--- config.mk ---
export PLATFORM = asap7
export DESIGN_NAME = writeback_commit_arbiter
export DESIGN_NICKNAME = d
export VERILOG_FILES = /design/src/rtl/taiga_types_pkg.sv /design/src/rtl/commit_lvt.sv /design/src/rtl/writeback_commit_arbiter.sv
export SDC_FILE = /design/constraint.sdc
export NUM_CORES = 1
export LEC_CHECK = 0
export BUFFER_PORTS_ARGS = -buffer_cell BUFx2_ASAP7_75t_R
export CAP_MARGIN = 5
export CELL_PAD_IN_SITES_DETAIL_PLACEMENT = 0
export CELL_PAD_IN_SITES_GLOBAL_PLACEMENT = 1
export CORE_ASPECT_RATIO = 0.75
export CORE_UTILIZATION = 38
export CORNER = BC
export CTS_CLUSTER_SIZE = 24
export DETAILED_ROUTE_END_ITERATION = 7
export GPL_TIMING_DRIVEN = 0
export PLACE_DENSITY_LB_ADDON = 0.1
export SLEW_MARGIN = 20
export SYNTH_ARGS = -nofsm -noshare
export SYNTH_HDL_FRONTEND = slang
export SYNTH_SLANG_ARGS = --single-unit
--- constraint.sdc ---
# times in ps, capacitances in fF
create_clock -name clk -period 360 [get_ports clk]
set_input_delay 0 -clock clk [delete_from_list [all_inputs] [get_ports clk]]
set_output_delay 0 -clock clk [all_outputs]
set_load 0.5 [all_outputs]
--- src/rtl/taiga_types_pkg.sv ---
// Shared types and default configuration for the writeback commit path.
package taiga_types;

  localparam int unsigned CFG_NUM_UNITS    = 5;
  localparam int unsigned CFG_COMMIT_PORTS = 3;
  localparam int unsigned CFG_READ_PORTS   = 2;
  localparam int unsigned CFG_XLEN         = 32;
  localparam int unsigned CFG_ID_W         = 3;

  localparam int unsigned LOG2_COMMIT_PORTS = $clog2(CFG_COMMIT_PORTS);
  localparam int unsigned WB_UNITS_WIDTH    = $clog2(CFG_NUM_UNITS);

  typedef logic [CFG_ID_W-1:0] id_t;

  typedef struct packed {
    logic                valid;
    id_t                 id;
    logic [CFG_XLEN-1:0] data;
  } commit_packet_t;

endpackage

--- src/rtl/commit_lvt.sv ---
// Live-value table: records which register-file bank holds the newest value of each register.
module commit_lvt
  import taiga_types::*;
#(
  parameter int unsigned WRITE_PORTS = CFG_COMMIT_PORTS,
  parameter int unsigned READ_PORTS  = CFG_READ_PORTS,
  localparam int unsigned BANK_W     = $clog2(WRITE_PORTS)
) (
  input  logic                                clk,
  input  logic                                rst,
  input  logic [WRITE_PORTS-1:0]              we,
  input  logic [WRITE_PORTS-1:0][4:0]         waddr,
  input  logic [READ_PORTS-1:0][4:0]          raddr,
  output logic [READ_PORTS-1:0][BANK_W-1:0]   rdata
);

  logic [31:0][BANK_W-1:0] lvt;

  // Writers never collide on an entry, so loop order does not matter.
  always_ff @(posedge clk) begin
    if (rst) begin
      lvt <= '0;
    end else begin
      for (int unsigned i = 0; i < WRITE_PORTS; i++) begin
        if (we[i]) lvt[waddr[i]] <= BANK_W'(i);
      end
    end
  end

  always_comb begin
    rdata = '0;
    for (int unsigned r = 0; r < READ_PORTS; r++) rdata[r] = lvt[raddr[r]];
  end

endmodule

--- src/rtl/writeback_commit_arbiter.sv ---
// Assigns completing units to register-file commit ports with rotating priority,
// drives bank write enables / LVT, and captures forwarded store data.
module writeback_commit_arbiter
  import taiga_types::*;
#(
  parameter int unsigned NUM_UNITS    = CFG_NUM_UNITS,
  parameter int unsigned COMMIT_PORTS = CFG_COMMIT_PORTS,
  parameter int unsigned READ_PORTS   = CFG_READ_PORTS,
  parameter int unsigned XLEN         = CFG_XLEN,
  parameter int unsigned ID_W         = CFG_ID_W,
  localparam int unsigned BANK_W      = $clog2(COMMIT_PORTS),
  localparam int unsigned UW          = $clog2(NUM_UNITS)
) (
  input  logic                                 clk,
  input  logic                                 rst,
  input  logic                                 alu_issued,
  input  logic [NUM_UNITS-1:0]                 unit_done,
  input  logic [NUM_UNITS-1:0][ID_W-1:0]       unit_id,
  input  logic [NUM_UNITS-1:0][XLEN-1:0]       unit_data,
  output logic [NUM_UNITS-1:0]                 unit_ack,
  output logic [COMMIT_PORTS-1:0]              commit_valid,
  output logic [COMMIT_PORTS-1:0][ID_W-1:0]    commit_id,
  output logic [COMMIT_PORTS-1:0][XLEN-1:0]    commit_data,
  input  logic [COMMIT_PORTS-1:0][4:0]         rd_addr,
  input  logic [COMMIT_PORTS-1:0][ID_W-1:0]    id_for_rd,
  output logic [COMMIT_PORTS-1:0]              commit_we,
  input  logic [READ_PORTS-1:0][4:0]           rs_addr,
  output logic [READ_PORTS-1:0][BANK_W-1:0]    rs_bank_sel,
  input  logic                                 store_waiting,
  input  logic [ID_W-1:0]                      store_id_needed,
  input  logic                                 store_ack,
  output logic                                 store_id_done,
  output logic [XLEN-1:0]                      store_data
);

  localparam int unsigned SW = UW + 1;

  logic [UW-1:0]                    rr_ptr;
  logic [UW-1:0]                    rr_next;
  logic [UW-1:0]                    last_unit;
  logic [BANK_W-1:0]                grant_cnt;
  logic [COMMIT_PORTS-1:1]          grant_valid;
  logic [COMMIT_PORTS-1:1][UW-1:0]  grant_unit;
  logic [SW-1:0]                    scan_sum;
  logic [UW-1:0]                    scan_u;
  logic                             any_grant;
  commit_packet_t [COMMIT_PORTS-1:0] pkt;
  logic                             fwd_hit;
  logic [XLEN-1:0]                  fwd_data;
  logic                             unused_port0_id;

  // The ALU always owns port 0, so its ID-table entry is never consulted.
  assign unused_port0_id = ^id_for_rd[0];

  // Rotating scan over units 1..NUM_UNITS-1 starting at rr_ptr; k-th hit goes to port k.
  always_comb begin
    grant_valid = '0;
    grant_unit  = '0;
    grant_cnt   = '0;
    last_unit   = rr_ptr;
    scan_sum    = '0;
    scan_u      = '0;
    unit_ack    = '0;
    for (int unsigned o = 0; o < NUM_UNITS - 1; o++) begin
      scan_sum = SW'(rr_ptr) + SW'(o);
      if (scan_sum >= SW'(NUM_UNITS)) scan_sum = scan_sum - SW'(NUM_UNITS - 1);
      scan_u = UW'(scan_sum);
      if (unit_done[scan_u] && (grant_cnt < BANK_W'(COMMIT_PORTS - 1))) begin
        grant_cnt              = grant_cnt + BANK_W'(1);
        grant_valid[grant_cnt] = 1'b1;
        grant_unit[grant_cnt]  = scan_u;
        unit_ack[scan_u]       = 1'b1;
        last_unit              = scan_u;
      end
    end
    unit_ack[0] = alu_issued;
  end

  assign any_grant = |grant_valid;
  assign rr_next   = (last_unit == UW'(NUM_UNITS - 1)) ? UW'(1) : last_unit + UW'(1);

  always_ff @(posedge clk) begin
    if (rst)            rr_ptr <= UW'(1);
    else if (any_grant) rr_ptr <= rr_next;
  end

  // Build per-port commit packets; ungranted ports stay all-zero.
  always_comb begin
    pkt          = '0;
    pkt[0].valid = alu_issued;
    pkt[0].id    = unit_id[0];
    pkt[0].data  = unit_data[0];
    for (int unsigned k = 1; k < COMMIT_PORTS; k++) begin
      if (grant_valid[k]) begin
        pkt[k].valid = 1'b1;
        pkt[k].id    = unit_id[grant_unit[k]];
        pkt[k].data  = unit_data[grant_unit[k]];
      end
    end
    commit_valid = '0;
    commit_id    = '0;
    commit_data  = '0;
    for (int unsigned k = 0; k < COMMIT_PORTS; k++) begin
      commit_valid[k] = pkt[k].valid;
      commit_id[k]    = pkt[k].id;
      commit_data[k]  = pkt[k].data;
    end
  end

  // Lower port wins a same-register race so the LVT sees at most one writer per entry.
  always_comb begin
    commit_we    = '0;
    commit_we[0] = alu_issued && (rd_addr[0] != 5'd0);
    for (int unsigned i = 1; i < COMMIT_PORTS; i++) begin
      commit_we[i] = commit_valid[i] && (id_for_rd[i] == commit_id[i]) && (rd_addr[i] != 5'd0);
      for (int unsigned j = 0; j < i; j++) begin
        if (commit_we[j] && (rd_addr[j] == rd_addr[i])) commit_we[i] = 1'b0;
      end
    end
  end

  commit_lvt #(
    .WRITE_PORTS (COMMIT_PORTS),
    .READ_PORTS  (READ_PORTS)
  ) u_lvt (
    .clk   (clk),
    .rst   (rst),
    .we    (commit_we),
    .waddr (rd_addr),
    .raddr (rs_addr),
    .rdata (rs_bank_sel)
  );

  always_comb begin
    fwd_hit  = 1'b0;
    fwd_data = '0;
    for (int unsigned i = 1; i < COMMIT_PORTS; i++) begin
      if (!fwd_hit && store_waiting && commit_valid[i] && (commit_id[i] == store_id_needed)) begin
        fwd_hit  = 1'b1;
        fwd_data = commit_data[i];
      end
    end
  end

  // A new match takes precedence over an ack arriving in the same cycle.
  always_ff @(posedge clk) begin
    if (rst) begin
      store_id_done <= 1'b0;
      store_data    <= '0;
    end else if (fwd_hit) begin
      store_id_done <= 1'b1;
      store_data    <= fwd_data;
    end else if (store_ack) begin
      store_id_done <= 1'b0;
    end
  end

endmodule

# --- Word level (Yosys, flattened, before mapping) ---
# Cells that the tools add are included.
totals:
  register_bits: 100
  inputBits: 222
  output_inout_bits: 153
  word_cells: 220
op_classes:
  n_addsub: 11
  magnitude_cmp: 31
  eq_ne: 8
  n_mux: 89
  bitwise: 14
  n_reduce_logical: 32
op_table:
  columns: ["operator", "n"]
  rows:
  - ["$mux W64", 5]
  - ["$bmux W32 S3", 2]
  - ["$mux W32", 4]
  - ["$mux W36", 2]
  - ["$and A32 B32 Y32", 2]
  - ["$and A64 B64 Y64", 1]
  - ["$not A32 Y32", 2]
  - ["$not A64 Y64", 1]
  - ["$or A32 B32 Y32", 2]
  - ["$mux W3", 15]
  - ["$demux W2 S5", 3]
  - ["$lt A5 B6 Y1 const B", 5]
  - ["$logic_and A1 B1 Y1", 26]
  - ["$lt A3 B4 Y1 const B", 6]
  - ["$bmux W2 S5", 2]
  - ["$mux W1", 20]
  - ["$mux W2", 10]
  - ["$mux W5", 4]
  - ["$bmux W3 S3", 2]
  - ["$bwmux W6", 3]
  - ["$demux W3 S2", 3]
  - ["$mux W6", 3]
  - ["$eq A5 B5 Y1", 3]
  - ["$ge A5 B1 Y1 const B", 3]
  - ["23 further kinds", 56]

# --- Longest topological paths before layout ---
# Gate-level depths: netlist (run 1).
logic_depth:
  ltp_word: 30
  ltp_mapped: 19
  ltp_nobuf: 14

# --- By module ---
# A second synthesis (run 1) with hierarchy kept.
unflattened:
  hier_cells: 1762
  hier_area_um2: 187.105
modules_own_cells:
  columns: ["module", "n_inst", "cells_each", "area_per_inst_um2", "seq_area_each_um2"]
  rows:
  - ["writeback_commit_arbiter", 1, 1141, 116.800, 10.498]
  - ["commit_lvt", 1, 621, 70.305, 18.662]

# --- Worst setup path after synthesis (run 1) ---
# Ideal clock, no wire load.
synth_timing:
  path_kind: "reg-to-reg"
  start: "reg rr_ptr[0]"
  end: "reg u_lvt.lvt[22] (netlist bit)"
  arrival_ps: 385.7
  required_ps: 344.9
  setup_slack_ps: -40.8
  path_stages_with_launch: 18
  synth_period_minus_slack_ps: 400.8
  path_cell_list: "DFFHQNx1 -> BUFx3 -> AO21x1 -> AO21x1 -> AO211x2 -> OR3x1 -> OA211x2 -> NOR2x1 -> AO221x1 -> BUFx3 -> OA21x2 -> AND4x2 -> NAND2x2 -> INVx1 -> BUFx3 -> BUFx3 -> AO32x1 -> OA21x2"
synth_via:
  elab_chain_cells: 29
  elab_cells_between_ends: 90
  classes_between: "add/sub (10); order compare (13); eq/ne (2); mux (50); bitwise (4); reduce/logical (11)"
synth_rtl:
  columns: ["element", "line_no", "text"]
  rows:
  - ["from (decl)", "writeback_commit_arbiter.sv:38", "logic [UW-1:0] rr_ptr;"]
  - ["from (signal assigned)", "writeback_commit_arbiter.sv:84", "else if (any_grant) rr_ptr <= rr_next;"]
  - ["$sub A3 B3 Y3 or $ge A3 B3 Y1 (tied branches)", "writeback_commit_arbiter.sv:66", "if (scan_sum >= SW'(NUM_UNITS)) scan_sum = scan_sum - SW'(NUM_UNITS - 1);"]
  - ["$mux W3", "writeback_commit_arbiter.sv:66", null]
  - ["$bmux W1 S3", "writeback_commit_arbiter.sv:68", "if (unit_done[scan_u] && (grant_cnt < BANK_W'(COMMIT_PORTS - 1))) begin"]
  - ["$mux W1 (implied by the code)", "writeback_commit_arbiter.sv:68", null]
  - ["$mux W1", "writeback_commit_arbiter.sv:68", null]
  - ["$lt A2 B2 Y1", "writeback_commit_arbiter.sv:68", null]
  - ["$logic_and A1 B1 Y1", "writeback_commit_arbiter.sv:68", null]
  - ["$mux W2", "writeback_commit_arbiter.sv:68", null]
  - ["[12 not listed]", null, null]
  - ["$mux W36", "writeback_commit_arbiter.sv:94", "if (grant_valid[k]) begin"]
  - ["$eq A3 B3 Y1", "writeback_commit_arbiter.sv:115", "commit_we[i] = commit_valid[i] && (id_for_rd[i] == commit_id[i]) && (rd_addr[i] != 5'd0);"]
  - ["$logic_and A1 B1 Y1 (2 in a row)", "writeback_commit_arbiter.sv:115", null]
  - ["$mux W1", "writeback_commit_arbiter.sv:117", "if (commit_we[j] && (rd_addr[j] == rd_addr[i])) commit_we[i] = 1'b0;"]
  - ["$mux W64", "commit_lvt.sv:25", "if (we[i]) lvt[waddr[i]] <= BANK_W'(i);"]
  - ["$mux W64", "commit_lvt.sv:21", "if (rst) begin"]
  - ["$and A32 B32 Y32 (no line)", null, null]
  - ["$mux W64 (*)", "commit_lvt.sv:25", null]
  - ["to (signal, indexed assignment)", "commit_lvt.sv:25", null]
  - ["to (decl)", "commit_lvt.sv:17", "logic [31:0][BANK_W-1:0] lvt;"]
# Every way passes the cells marked *; elsewhere a longest branch is shown, timed or not. The select of a mux whose other input is x is not followed.
# A chain may end at the register's enable or synchronous reset.

# --- Worst setup path in the final report (run 1) ---
layout_timing:
  start: "reg rr_ptr[1]"
  end: "reg store_data[13]"
layout_via:
  elab_chain_cells: 29
  elab_cells_between_ends: 92
  classes_between: "add/sub (10); order compare (13); eq/ne (2); mux (52); bitwise (3); reduce/logical (12)"
layout_rtl:
  columns: ["element", "line_no", "text"]
  rows:
  - ["$sub A3 B3 Y3 or $ge A3 B3 Y1 (tied branches)", "writeback_commit_arbiter.sv:66", null]
  - ["$mux W3", "writeback_commit_arbiter.sv:66", null]
  - ["$bmux W1 S3", "writeback_commit_arbiter.sv:68", null]
  - ["$mux W1 (implied by the code)", "writeback_commit_arbiter.sv:68", null]
  - ["$mux W1", "writeback_commit_arbiter.sv:68", null]
  - ["$lt A2 B2 Y1", "writeback_commit_arbiter.sv:68", null]
  - ["$logic_and A1 B1 Y1", "writeback_commit_arbiter.sv:68", null]
  - ["$mux W2", "writeback_commit_arbiter.sv:68", null]
  - ["[11 not listed]", null, null]
  - ["$mux W3 (implied by the code)", "writeback_commit_arbiter.sv:96", "pkt[k].id = unit_id[grant_unit[k]];"]
  - ["$mux W36", "writeback_commit_arbiter.sv:94", null]
  - ["$eq A3 B3 Y1", "writeback_commit_arbiter.sv:138", "if (!fwd_hit && store_waiting && commit_valid[i] && (commit_id[i] == store_id_needed)) begin"]
  - ["$logic_and A1 B1 Y1", "writeback_commit_arbiter.sv:138", null]
  - ["$mux W1", "writeback_commit_arbiter.sv:138", null]
  - ["$logic_not A1 Y1", "writeback_commit_arbiter.sv:138", null]
  - ["$logic_and A1 B1 Y1 (3 in a row)", "writeback_commit_arbiter.sv:138", null]
  - ["$mux W32 or $mux W1 (tied branches)", "writeback_commit_arbiter.sv:138", null]
  - ["to (signal assigned)", "writeback_commit_arbiter.sv:152", "store_data <= fwd_data;"]
  - ["to (decl)", "writeback_commit_arbiter.sv:33", "output logic [XLEN-1:0] store_data"]
# Several ways; a longest one is shown, not always the timed one. The select of a mux whose other input is x is not followed.

==> run summary, run 1 <==
standard-cell rows - 70
Min Clock Period, post-route - 421 ps
Worst Clk Skew - 4.20 ps
most frequent cells in the layout - BUFx2_ASAP7_75t_R, AND2x2_ASAP7_75t_R, BUFx3_ASAP7_75t_R
vias in the first global route - 17100
total global routing overflow - 0
CTS HTree Levels - 3
first-pass iteration count of the detailed router - 4
setup repair after global routing missed its margin - true
largest net degree at the start of global routing - 18
relative slew slack - 0.720
Final HPWL DP - 5970 µm
wire length of the first global-routing pass - 10500 µm
initial standard-cell utilization of the core - 0.387
Setup Crit Path Kind - flop to flop
maximum operating frequency - 2380 MHz
Hold WS - 4.70 ps
number of buffers added by the clock tree synthesis step - 9
total routing resource utilization after global routing - 0.146
share of cells above drive strength 1 - 0.614
CTS tree - done
average wire per standard cell - 3.14 µm
IO Count - 375
synthesized flop and latch total - 98
total non-filler cell area in the finished layout - 245 µm²
final std cells w/o fill - 2387
clock latency reported for the late side of the worst-skew pair - 45 ps
Post-DRT Antenna Nets - 0
Longest Clk Path Bufs - 2
height of the die - 21.2 µm
Clock transition at path regs - 17 ps
Final Hold Fails - 0
arrival time reported for the critical path endpoint - 463 ps
Net count, final - 2428
core region area - 484 µm²
CP Launch Type - flop
data required time at the worst endpoint - 402 ps
final cycle utilization of the critical path - 1.17
slew at the pin with the worst max-slew slack - 89.5 ps
number of distinct standard cells referenced by the synthesized netlist - 43
summed instance area of the synthesized netlist - 187 µm²
post-synthesis average cell area - 0.107 µm²
# placed instances - 2275
most common cell after layout, fill and taps aside - BUFx2_ASAP7_75t_R
crit path setup slack, layout - -60.6 ps
standby leakage power - 0.176 µW
run status - finished, violations left
Layout area overhead - 30.6%
via count - 19800
Total Wirelength - 7500 µm
Synthesized Nets - 1965
Pwr Density - 36600 mW/mm²
maximum VDD drop - 12.1 mV
share of flip-flops with an asynchronous set or reset - 0
placer congestion estimate - 0.636
width of the chip - 27.6 µm
total setup violations reported at the end of the flow - 161
diodes inserted - 0
root buf cell - BUFx8_ASAP7_75t_R
fraction of the yosys area taken by sequential cells - 0.153
Slew Viols, Final - 0
largest fanout on the critical path - 10
count of mapped cells out of synthesis - 1743
flip-flop cell with the highest count after synthesis - DFFHQNx1_ASAP7_75t_R
Total Die Area - 587 µm²
Yosys warning total - 1
post-detailed-route DRC marker count - 0
Hold Path Class - input port to flop
number of DRC markers in iteration 0 - 484
post-route total power - 8960 µW
worst setup slack before clock tree synthesis - -71.5 ps
detailed-route vias per instance - 8.30
count of input and output buffers - 356
Worst setup EP type - flop
violated checks - setup timing
clock tree sinks - 98
count of max-cap constraint violations - 0
instance area after placement - 220 µm²
[stage by stage]
step / setup TNS [ps] / utilization
floorplan: -2064 / -
global placement: -5757 / 0.455
detailed placement: -5734 / 0.455
CTS: -7273 / 0.495
global route: -9142 / 0.506
finish: -7787 / 0.506
[routing by layer]
| layer | GRT usage | up-vias | wire length [µm] |
|---|---|---|---|
| M7 | 0 | - | 0 |
| M6 | 0 | 6 | 4 |
| M5 | 0.0561 | 12 | 480 |
| M4 | 0.0571 | 342 | 1050 |
| M3 | 0.249 | 1798 | 3050 |
| M2 | 0.359 | 10500 | 2910 |
| M1 | - | 7124 | - |
[critical path, cell delays in order (launching register included)]
cell	delay (ps)
DFFHQNx1_ASAP7_75t_R	39
BUFx6f_ASAP7_75t_R	18
BUFx12f_ASAP7_75t_R	14
AND2x4_ASAP7_75t_R	13
AO211x2_ASAP7_75t_R	17
AO31x2_ASAP7_75t_R	20
BUFx6f_ASAP7_75t_R	18
AO211x2_ASAP7_75t_R	18
AO221x2_ASAP7_75t_R	31
AND2x2_ASAP7_75t_R	21
BUFx3_ASAP7_75t_R	20
AND3x1_ASAP7_75t_R	15
AO221x1_ASAP7_75t_R	19
OR5x1_ASAP7_75t_R	45
OR3x2_ASAP7_75t_R	40
BUFx6f_ASAP7_75t_R	21
AND3x1_ASAP7_75t_R	14
OA31x2_ASAP7_75t_R	16
[logic make-up after synthesis]
kind of cell / Yosys count / share of synthesized area
AOI/OAI and AO/OA: 612 / 0.389
buffers and inverters: 360 / 0.122
and+or+nand+nor: 649 / 0.316
adders and majority gates: 2 / 0.00140
xor gates and xnor gates: 22 / 0.0188
DFF: 98 / 0.153
[report_power, final]
group          switching, µW  total (µW)  internal [µW]
Clock                    167         399            232
Sequential              32.1         614            582
Combinational           3400        7950           4550
Total                   3600        8960           5360
[Yosys cell counts (18+ instances only)]
| cell | instances | area (µm²) |
|---|---|---|
| AND3x1_ASAP7_75t_R | 111 | 9.71 |
| OR4x1_ASAP7_75t_R | 22 | 2.25 |
| NOR2x1_ASAP7_75t_R | 28 | 2.45 |
| OA21x2_ASAP7_75t_R | 131 | 13.4 |
| OA31x2_ASAP7_75t_R | 37 | 8.09 |
| NAND2x1_ASAP7_75t_R | 90 | 7.87 |
| AO21x1_ASAP7_75t_R | 140 | 12.2 |
| AOI21x1_ASAP7_75t_R | 33 | 3.85 |
| DFFHQNx1_ASAP7_75t_R | 98 | 28.6 |
| AO221x1_ASAP7_75t_R | 49 | 7.14 |
| AND4x1_ASAP7_75t_R | 18 | 1.84 |
| XNOR2x2_ASAP7_75t_R | 21 | 3.37 |
| BUFx2_ASAP7_75t_R | 199 | 14.5 |
| AND2x2_ASAP7_75t_R | 280 | 24.5 |
| AO32x1_ASAP7_75t_R | 43 | 5.02 |
| OA211x2_ASAP7_75t_R | 125 | 14.6 |
| OR3x1_ASAP7_75t_R | 57 | 4.99 |
| INVx1_ASAP7_75t_R | 139 | 6.08 |
[worst paths after layout]
path / start / to / slack (ps) / cells past startpoint
max: rr_ptr[1]$_SDFFE_PP0P_ / store_data[13]$_SDFFE_PP0P_ / -61 / 17
max reg2reg: rr_ptr[1]$_SDFFE_PP0P_ / store_data[13]$_SDFFE_PP0P_ / -61 / 17
min: rd_addr[5] / u_lvt.lvt[23]$_SDFF_PP0_ / 5 / 4
min reg2reg: store_id_done$_SDFFE_PP0P_ / store_id_done$_SDFFE_PP0P_ / 53 / 2
[timing repair]
action	in CTS	in global routing
gates cloned	22	2
hold buffers	9	0
endpoints found under the setup margin	162	163
setup buffers	58	29
hold endpoints to repair	21	0
gates resized for setup	196	105
pin swaps	80	75
[layout make-up]
class                      instances  area [µm²]
multi-input combinational       1286         141
sequential                        98        28.6
inverter                         141        6.24
buffer                           195        19.5
clock buffer                      13        2.92
clock inverter                     3       0.539
timing repair buffer             475        40.8
tap                              176        5.13
fill                            2850         239
[registers in the layout (all words and copies together) (netlist names)]
name,cells
u_lvt.lvt,62
store_data,32
store_id_done,1
rr_ptr,3
(Power assumes the default switching activity.)
==> run 2, diff against run 1 <==
--- a/config.mk
+++ b/config.mk
@@ -16,6 +16,7 @@
 export DETAILED_ROUTE_END_ITERATION = 7
 export GPL_TIMING_DRIVEN = 0
 export PLACE_DENSITY_LB_ADDON = 0.1
+export RECOVER_POWER = 100
 export SLEW_MARGIN = 20
 export SYNTH_ARGS = -nofsm -noshare
 export SYNTH_HDL_FRONTEND = slang
==> constraint.sdc (replaced) <==
# times in ps, capacitances in fF
create_clock -name clk -period 360 [get_ports clk]
set_input_delay 0 -clock clk [delete_from_list [all_inputs] [get_ports clk]]
set_output_delay 0 -clock clk [all_outputs]
set_load 10 [all_outputs]
==> run 2 against run 1 <==
  * Final cell count rose by 0.46%
  * First-iteration DRC count rose by 2.7%
  * Clock-buffer cell count fell by 4
  * Cell area rose by 2.6%
  * Maximum frequency fell by 0.94%
  * Via count fell by 0.62%
  * Utilization rose by 1.3 points
  * Largest cell class unchanged
  * Critical endpoint unchanged
  * Worst setup slack got worse by 4.0 ps
  * The run still ends with setup timing unresolved
  * Register-to-register slack got worse by 4 ps
==> run summary, run 2 (synthesized netlist as in run 1, its figures left out) <==
number of stages on the worst hold path - 3 (-1)
largest fanout on the critical path - 7 (-3)
Final Hold Fails - 0 (unchanged)
count of input and output buffers - 356 (unchanged)
largest register by flop count - u_lvt.lvt
relative slew slack - 0.696 (-0.0243)
height of the die - 21.2 µm (unchanged)
post-detailed-route DRC marker count - 0 (unchanged)
hold path endpoint - u_lvt.lvt[38]$_SDFF_PP0_
data required time at the worst endpoint - 403 ps (about the same)
most common cell after layout, fill and taps aside - BUFx2_ASAP7_75t_R
total routing resource utilization after global routing - 0.148 (+0.00219)
critical path, cell by cell - BUFx6f, BUFx12f, AND2x4, AOI211x1, OA31x2, BUFx6f, BUFx6f, NOR2x2, OA21x2, AOI21x1, BUFx3, NOR3x1, AO221x1, OR5x1, OR3x2, BUFx6f, AND3x1, OA31x2
Worst Clk Skew - 3.21 ps (-0.995 ps)
startpoint of the lowest-slack register-to-register path - rr_ptr[1]$_SDFFE_PP0P_
first-pass iteration count of the detailed router - 5 (+1)
Slew Viols, Final - 0 (unchanged)
R2R Setup Slk - -65 ps (-4 ps)
Regs by FF count - u_lvt.lvt (62), store_data (32), rr_ptr (3)
most frequent cell on the critical path - BUFx6f_ASAP7_75t_R
root buf cell - BUFx8_ASAP7_75t_R
slowest cell on the critical path - OR5x1_ASAP7_75t_R
hold path startpoint - rd_addr[10]
placer congestion estimate - 0.632 (-0.57%)
CP Launch Type - flop
CTS tree - done
gate family responsible for the most delay along the worst path - simple AND/OR/NAND/NOR gates
arrival time reported for the critical path endpoint - 468 ps (+5 ps)
detailed-route vias per instance - 8.22 (-1.1%)
clock latency reported for the late side of the worst-skew pair - 46 ps (about the same)
vias in the first global route - 17300 (+0.77%)
clock tree sinks - 98 (unchanged)
standard-cell rows - 70 (unchanged)
number of buffers added by the clock tree synthesis step - 9 (unchanged)
number of DRC markers in iteration 0 - 497 (+2.7%)
width of the chip - 27.6 µm (unchanged)
CTS HTree Levels - 3 (unchanged)
Min Clock Period, post-route - 425 ps (+4.00 ps)
total setup violations reported at the end of the flow - 162 (+0.62%)
Setup Crit Path Kind - flop to flop
average wire per standard cell - 3.17 µm (+0.86%)
Final HPWL DP - 6000 µm (+0.41%)
slew at the pin with the worst max-slew slack - 97.3 ps (+7.77 ps)
Layout area overhead - 33.9%
total global routing overflow - 0 (unchanged)
Post-DRT Antenna Nets - 0 (unchanged)
violated checks - setup timing
largest net degree at the start of global routing - 20 (+2)
Hold WS - 2.99 ps (-1.71 ps)
initial standard-cell utilization of the core - 0.387 (unchanged)
run status - finished, violations left
final core utilization - 0.519 (+0.0130)
Longest Clk Path Bufs - 2 (unchanged)
maximum operating frequency - 2360 MHz (-0.94%)
Worst setup EP type - flop
CP peak stage delay - 43 ps (about the same)
Worst Reg2Reg Path Length in Cells - 18 (+1)
final cycle utilization of the critical path - 1.18 (+0.0111)
number of buffers and inverters on the critical path - 6 (+1)
most frequent cells in the layout - BUFx2_ASAP7_75t_R, AND2x2_ASAP7_75t_R, INVx1_ASAP7_75t_R
worst r2r dst - store_data[13]$_SDFFE_PP0P_
Total Die Area - 587 µm² (unchanged)
Fin Setup TNS - -7564 ps (+223 ps)
Hold Path Class - input port to flop
crit path setup slack, layout - -64.6 ps (-4.00 ps)
Net count, final - 2439 (+0.45%)
count of max-cap constraint violations - 0 (unchanged)
core region area - 484 µm² (unchanged)
wire length of the first global-routing pass - 10600 µm (+1.3%)
Clock transition at path regs - 20 ps (+3 ps)
Total Wirelength - 7600 µm (+1.3%)
share of cells above drive strength 1 - 0.617 (+0.00281)
via count - 19700 (-0.62%)
IO Count - 375 (unchanged)
number of flip-flops in the largest register - 62 (unchanged)
diodes inserted - 0 (unchanged)
setup repair after global routing missed its margin - true
[run 2: cell count changes in the layout (fill, tap and decap cells not counted), sizes merged]
cell     delta
CKINVDC     +3
BUF         +7
INV         +1
[run 2: per-stage QoR]
stage | area (µm²) | cells | worst slack [ps]
2_1_floorplan | 189 | 1743 | -36.5
3_3_place_gp | 220 | 2275 | -73.9
3_5_place_dp | 220 | 2275 | -74.3
4_1_cts | 244 | 2368 | -57.5
5_1_grt | 251 | 2398 | -71.8
6_report | 251 | 2398 | -64.6
[run 2: worst max path at each step]
stage | slack, ps | endpoint | startpoint | depth (start not counted)
after floorplan | -37 | u_lvt.lvt[39]$_SDFF_PP0_ | rr_ptr[0]$_SDFFE_PP1P_ | 14
after global placement | -74 | store_data[11]$_SDFFE_PP0P_ | rr_ptr[0]$_SDFFE_PP1P_ | 15
after detailed placement | -74 | store_data[11]$_SDFFE_PP0P_ | rr_ptr[0]$_SDFFE_PP1P_ | 15
after CTS | -57 | store_data[2]$_SDFFE_PP0P_ | rr_ptr[1]$_SDFFE_PP0P_ | 17
after global routing | -72 | store_data[16]$_SDFFE_PP0P_ | rr_ptr[1]$_SDFFE_PP0P_ | 17
final | -65 | store_data[13]$_SDFFE_PP0P_ | rr_ptr[1]$_SDFFE_PP0P_ | 18
[run 2: worst register-to-register path: cells and delay by family, from the launching register on]
| kind | cells | stage delay (ps) |
|---|---|---|
| AND/OR/NAND/NOR | 6 | 135 |
| flip-flops | 1 | 40 |
| buffers and inverters | 6 | 119 |
| AO/OA/AOI/OAI | 6 | 129 |
[run 2: repair_timing]
action | 4_1_cts | 5_1_grt
hold buffers | 9 | 0
setup endpoints to repair | 165 | 165
cloned | 18 | 5
setup buffers | 81 | 35
pin swaps | 115 | 85
gates resized for setup | 404 | 93
hold endpoints to repair | 24 | 0
[run 2: metal layers]
layer | part of all wire | routed length, µm | up-vias | global-route usage
M7 | 0 | 0 | - | 0
M6 | 0 | 0 | 4 | 0
M5 | 0.072 | 548 | 4 | 0.0681
M4 | 0.14 | 1070 | 353 | 0.0603
M3 | 0.40 | 3040 | 1751 | 0.246
M2 | 0.39 | 2940 | 10400 | 0.360
M1 | - | - | 7146 | -
[run 2: area by class of cell]
cell class	count	area (µm²)
clock buffer	9	1.57
sequential	98	28.6
buffer	183	19.3
clock inverter	7	1.65
timing repair buffer	498	47.8
tap	176	5.13
multi-input combinational	1286	141
fill	2804	233
inverter	141	6.24
Power of run 2 is not shown: default switching activity piles up to over one toggle a cycle in this logic, so the estimate is an artifact.
==> run 3, diff against run 2 <==
--- a/config.mk
+++ b/config.mk
@@ -16,7 +16,7 @@
 export DETAILED_ROUTE_END_ITERATION = 7
 export GPL_TIMING_DRIVEN = 0
 export PLACE_DENSITY_LB_ADDON = 0.1
-export RECOVER_POWER = 100
+export RECOVER_POWER = 25
 export SLEW_MARGIN = 20
 export SYNTH_ARGS = -nofsm -noshare
 export SYNTH_HDL_FRONTEND = slang
==> run 3 against run 2 <==
  * The run still ends with setup timing unresolved
  * Critical endpoint unchanged
  * First-iteration DRC count unchanged
  * Global-route usage stayed put
  * Critical path type unchanged
  * Final cell count stayed put
==> run summary, run 3 (synthesized netlist as in run 1, its figures left out) <==
total routing resource utilization after global routing - 0.148 (unchanged)
total length of routed M3 wires - 3040 µm (unchanged)
clock tree sinks - 98 (unchanged)
standard-cell rows - 70 (unchanged)
vias in the first global route - 17300 (unchanged)
share of cells above drive strength 1 - 0.617 (unchanged)
crit path setup slack, layout - -64.6 ps (unchanged)
total non-filler cell area in the finished layout - 251 µm² (about the same)
via count - 19700 (unchanged)
Worst Reg2Reg Path Length in Cells - 18 (unchanged)
final cycle utilization of the critical path - 1.18 (unchanged)
core region area - 484 µm² (unchanged)
M2 Wirelength - 2940 µm (unchanged)
total area of multi-input combinational cells - 141 µm² (unchanged)
placer congestion estimate - 0.632 (unchanged)
Net count, final - 2439 (unchanged)
count of input and output buffers - 356 (unchanged)
Min Clock Period, post-route - 425 ps (unchanged)
instance area after placement - 220 µm² (unchanged)
height of the die - 21.2 µm (unchanged)
largest fanout on the critical path - 7 (unchanged)
# placed instances - 2275 (unchanged)
Clock transition at path regs - 20 ps (about the same)
wire length of the first global-routing pass - 10600 µm (unchanged)
final std cells w/o fill - 2398 (unchanged)
Regs by FF count - u_lvt.lvt (62), store_data (32), rr_ptr (3)
detailed-routed wire length on M4 - 1070 µm (unchanged)
number of stages on the worst hold path - 3 (unchanged)
initial standard-cell utilization of the core - 0.387 (unchanged)
run status - finished, violations left
most frequent cells in the layout - BUFx2_ASAP7_75t_R, AND2x2_ASAP7_75t_R, INVx1_ASAP7_75t_R
FF/Latch Area - 28.6 µm² (unchanged)
Hold WS - 2.99 ps (unchanged)
CTS HTree Levels - 3 (unchanged)
Worst setup EP type - flop
total global routing overflow - 0 (unchanged)
number of buffers added by the clock tree synthesis step - 9 (unchanged)
number of flip-flops in the largest register - 62 (unchanged)
Hold Path Class - input port to flop
Worst Clk Skew - 3.21 ps (unchanged)
maximum operating frequency - 2360 MHz (unchanged)
IO Count - 375 (unchanged)
Total Wirelength - 7600 µm (unchanged)
largest register by flop count - u_lvt.lvt
clock latency reported for the late side of the worst-skew pair - 46 ps (about the same)
Total Die Area - 587 µm² (unchanged)
Final HPWL DP - 6000 µm (unchanged)
average wire per standard cell - 3.17 µm (unchanged)
violated checks - setup timing
setup repair after global routing missed its margin - true
relative slew slack - 0.696 (unchanged)
number of DRC markers in iteration 0 - 497 (unchanged)
largest net degree at the start of global routing - 20 (unchanged)
CP Launch Type - flop
CTS tree - done
Post-DRT Antenna Nets - 0 (unchanged)
data required time at the worst endpoint - 403 ps (about the same)
worst setup slack before clock tree synthesis - -74.3 ps (unchanged)
count of max-cap constraint violations - 0 (unchanged)
Final Hold Fails - 0 (unchanged)
Layout area overhead - 33.9% (about the same)
Setup Crit Path Kind - flop to flop
root buf cell - BUFx8_ASAP7_75t_R
first-pass iteration count of the detailed router - 5 (unchanged)
fill cell total of the finished layout - 2803 (-0.036%)
slew at the pin with the worst max-slew slack - 97.3 ps (unchanged)
post-detailed-route DRC marker count - 0 (unchanged)
diodes inserted - 0 (unchanged)
Longest Clk Path Bufs - 2 (unchanged)
Slew Viols, Final - 0 (unchanged)
arrival time reported for the critical path endpoint - 468 ps (about the same)
total setup violations reported at the end of the flow - 162 (unchanged)
width of the chip - 27.6 µm (unchanged)
detailed-route vias per instance - 8.22 (unchanged)
most common cell after layout, fill and taps aside - BUFx2_ASAP7_75t_R
-- run 3: area by class of cell --
| cell class | instances | area share |
|---|---|---|
| Buffer | 183 | 0.0770 |
| Clock buffer | 9 | 0.00628 |
| Clock inverter | 7 | 0.00657 |
| Inverter | 141 | 0.0249 |
| Multi-Input combinational cell | 1286 | 0.560 |
| Sequential cell | 98 | 0.114 |
| Tap cell | 176 | 0.0205 |
| Timing Repair Buffer | 498 | 0.190 |
-- run 3: metal layers --
layer / GRT usage / up-vias / part of all wire
M2: 0.360 / 10400 / 0.39
M6: 0 / 4 / 0
M4: 0.0603 / 353 / 0.14
M1: - / 7146 / -
M3: 0.246 / 1751 / 0.40
M5: 0.0681 / 4 / 0.072
M7: 0 / - / 0
-- run 3: critical path, stage by stage (launching register included) --
cell                  delay, ps
DFFHQNx1_ASAP7_75t_R         40
BUFx6f_ASAP7_75t_R           19
BUFx12f_ASAP7_75t_R          15
AND2x4_ASAP7_75t_R           14
AOI211x1_ASAP7_75t_R         14
OA31x2_ASAP7_75t_R           31
BUFx6f_ASAP7_75t_R           17
BUFx6f_ASAP7_75t_R           14
NOR2x2_ASAP7_75t_R            7
OA21x2_ASAP7_75t_R           19
AOI21x1_ASAP7_75t_R          22
BUFx3_ASAP7_75t_R            23
NOR3x1_ASAP7_75t_R           13
AO221x1_ASAP7_75t_R          24
OR5x1_ASAP7_75t_R            43
OR3x2_ASAP7_75t_R            40
BUFx6f_ASAP7_75t_R           21
AND3x1_ASAP7_75t_R           14
OA31x2_ASAP7_75t_R           17
-- run 3: worst paths after layout --
check / startpoint / to / slack, ps
max reg2reg: rr_ptr[1]$_SDFFE_PP0P_ / store_data[13]$_SDFFE_PP0P_ / -65
min reg2reg: u_lvt.lvt[61]$_SDFF_PP0_ / u_lvt.lvt[61]$_SDFF_PP0_ / 53
max: rr_ptr[1]$_SDFFE_PP0P_ / store_data[13]$_SDFFE_PP0P_ / -65
min: rd_addr[10] / u_lvt.lvt[38]$_SDFF_PP0_ / 3
-- run 3: what timing repair did --
item | CTS | global route
endpoints found under the hold margin | 24 | 0
cloned | 18 | 5
gates resized for setup | 404 | 93
hold buffers | 9 | 0
pin swaps | 115 | 85
setup endpoints to repair | 165 | 165
setup buffers | 81 | 35
-- run 3: metrics by stage --
stage / TNS (ps) / utilization
floorplan: -2333 / -
global placement: -6519 / 0.455
detailed placement: -6543 / 0.455
CTS: -6699 / 0.505
global route: -8967 / 0.519
finish: -7564 / 0.519
Power of run 3 is left out for the same reason.
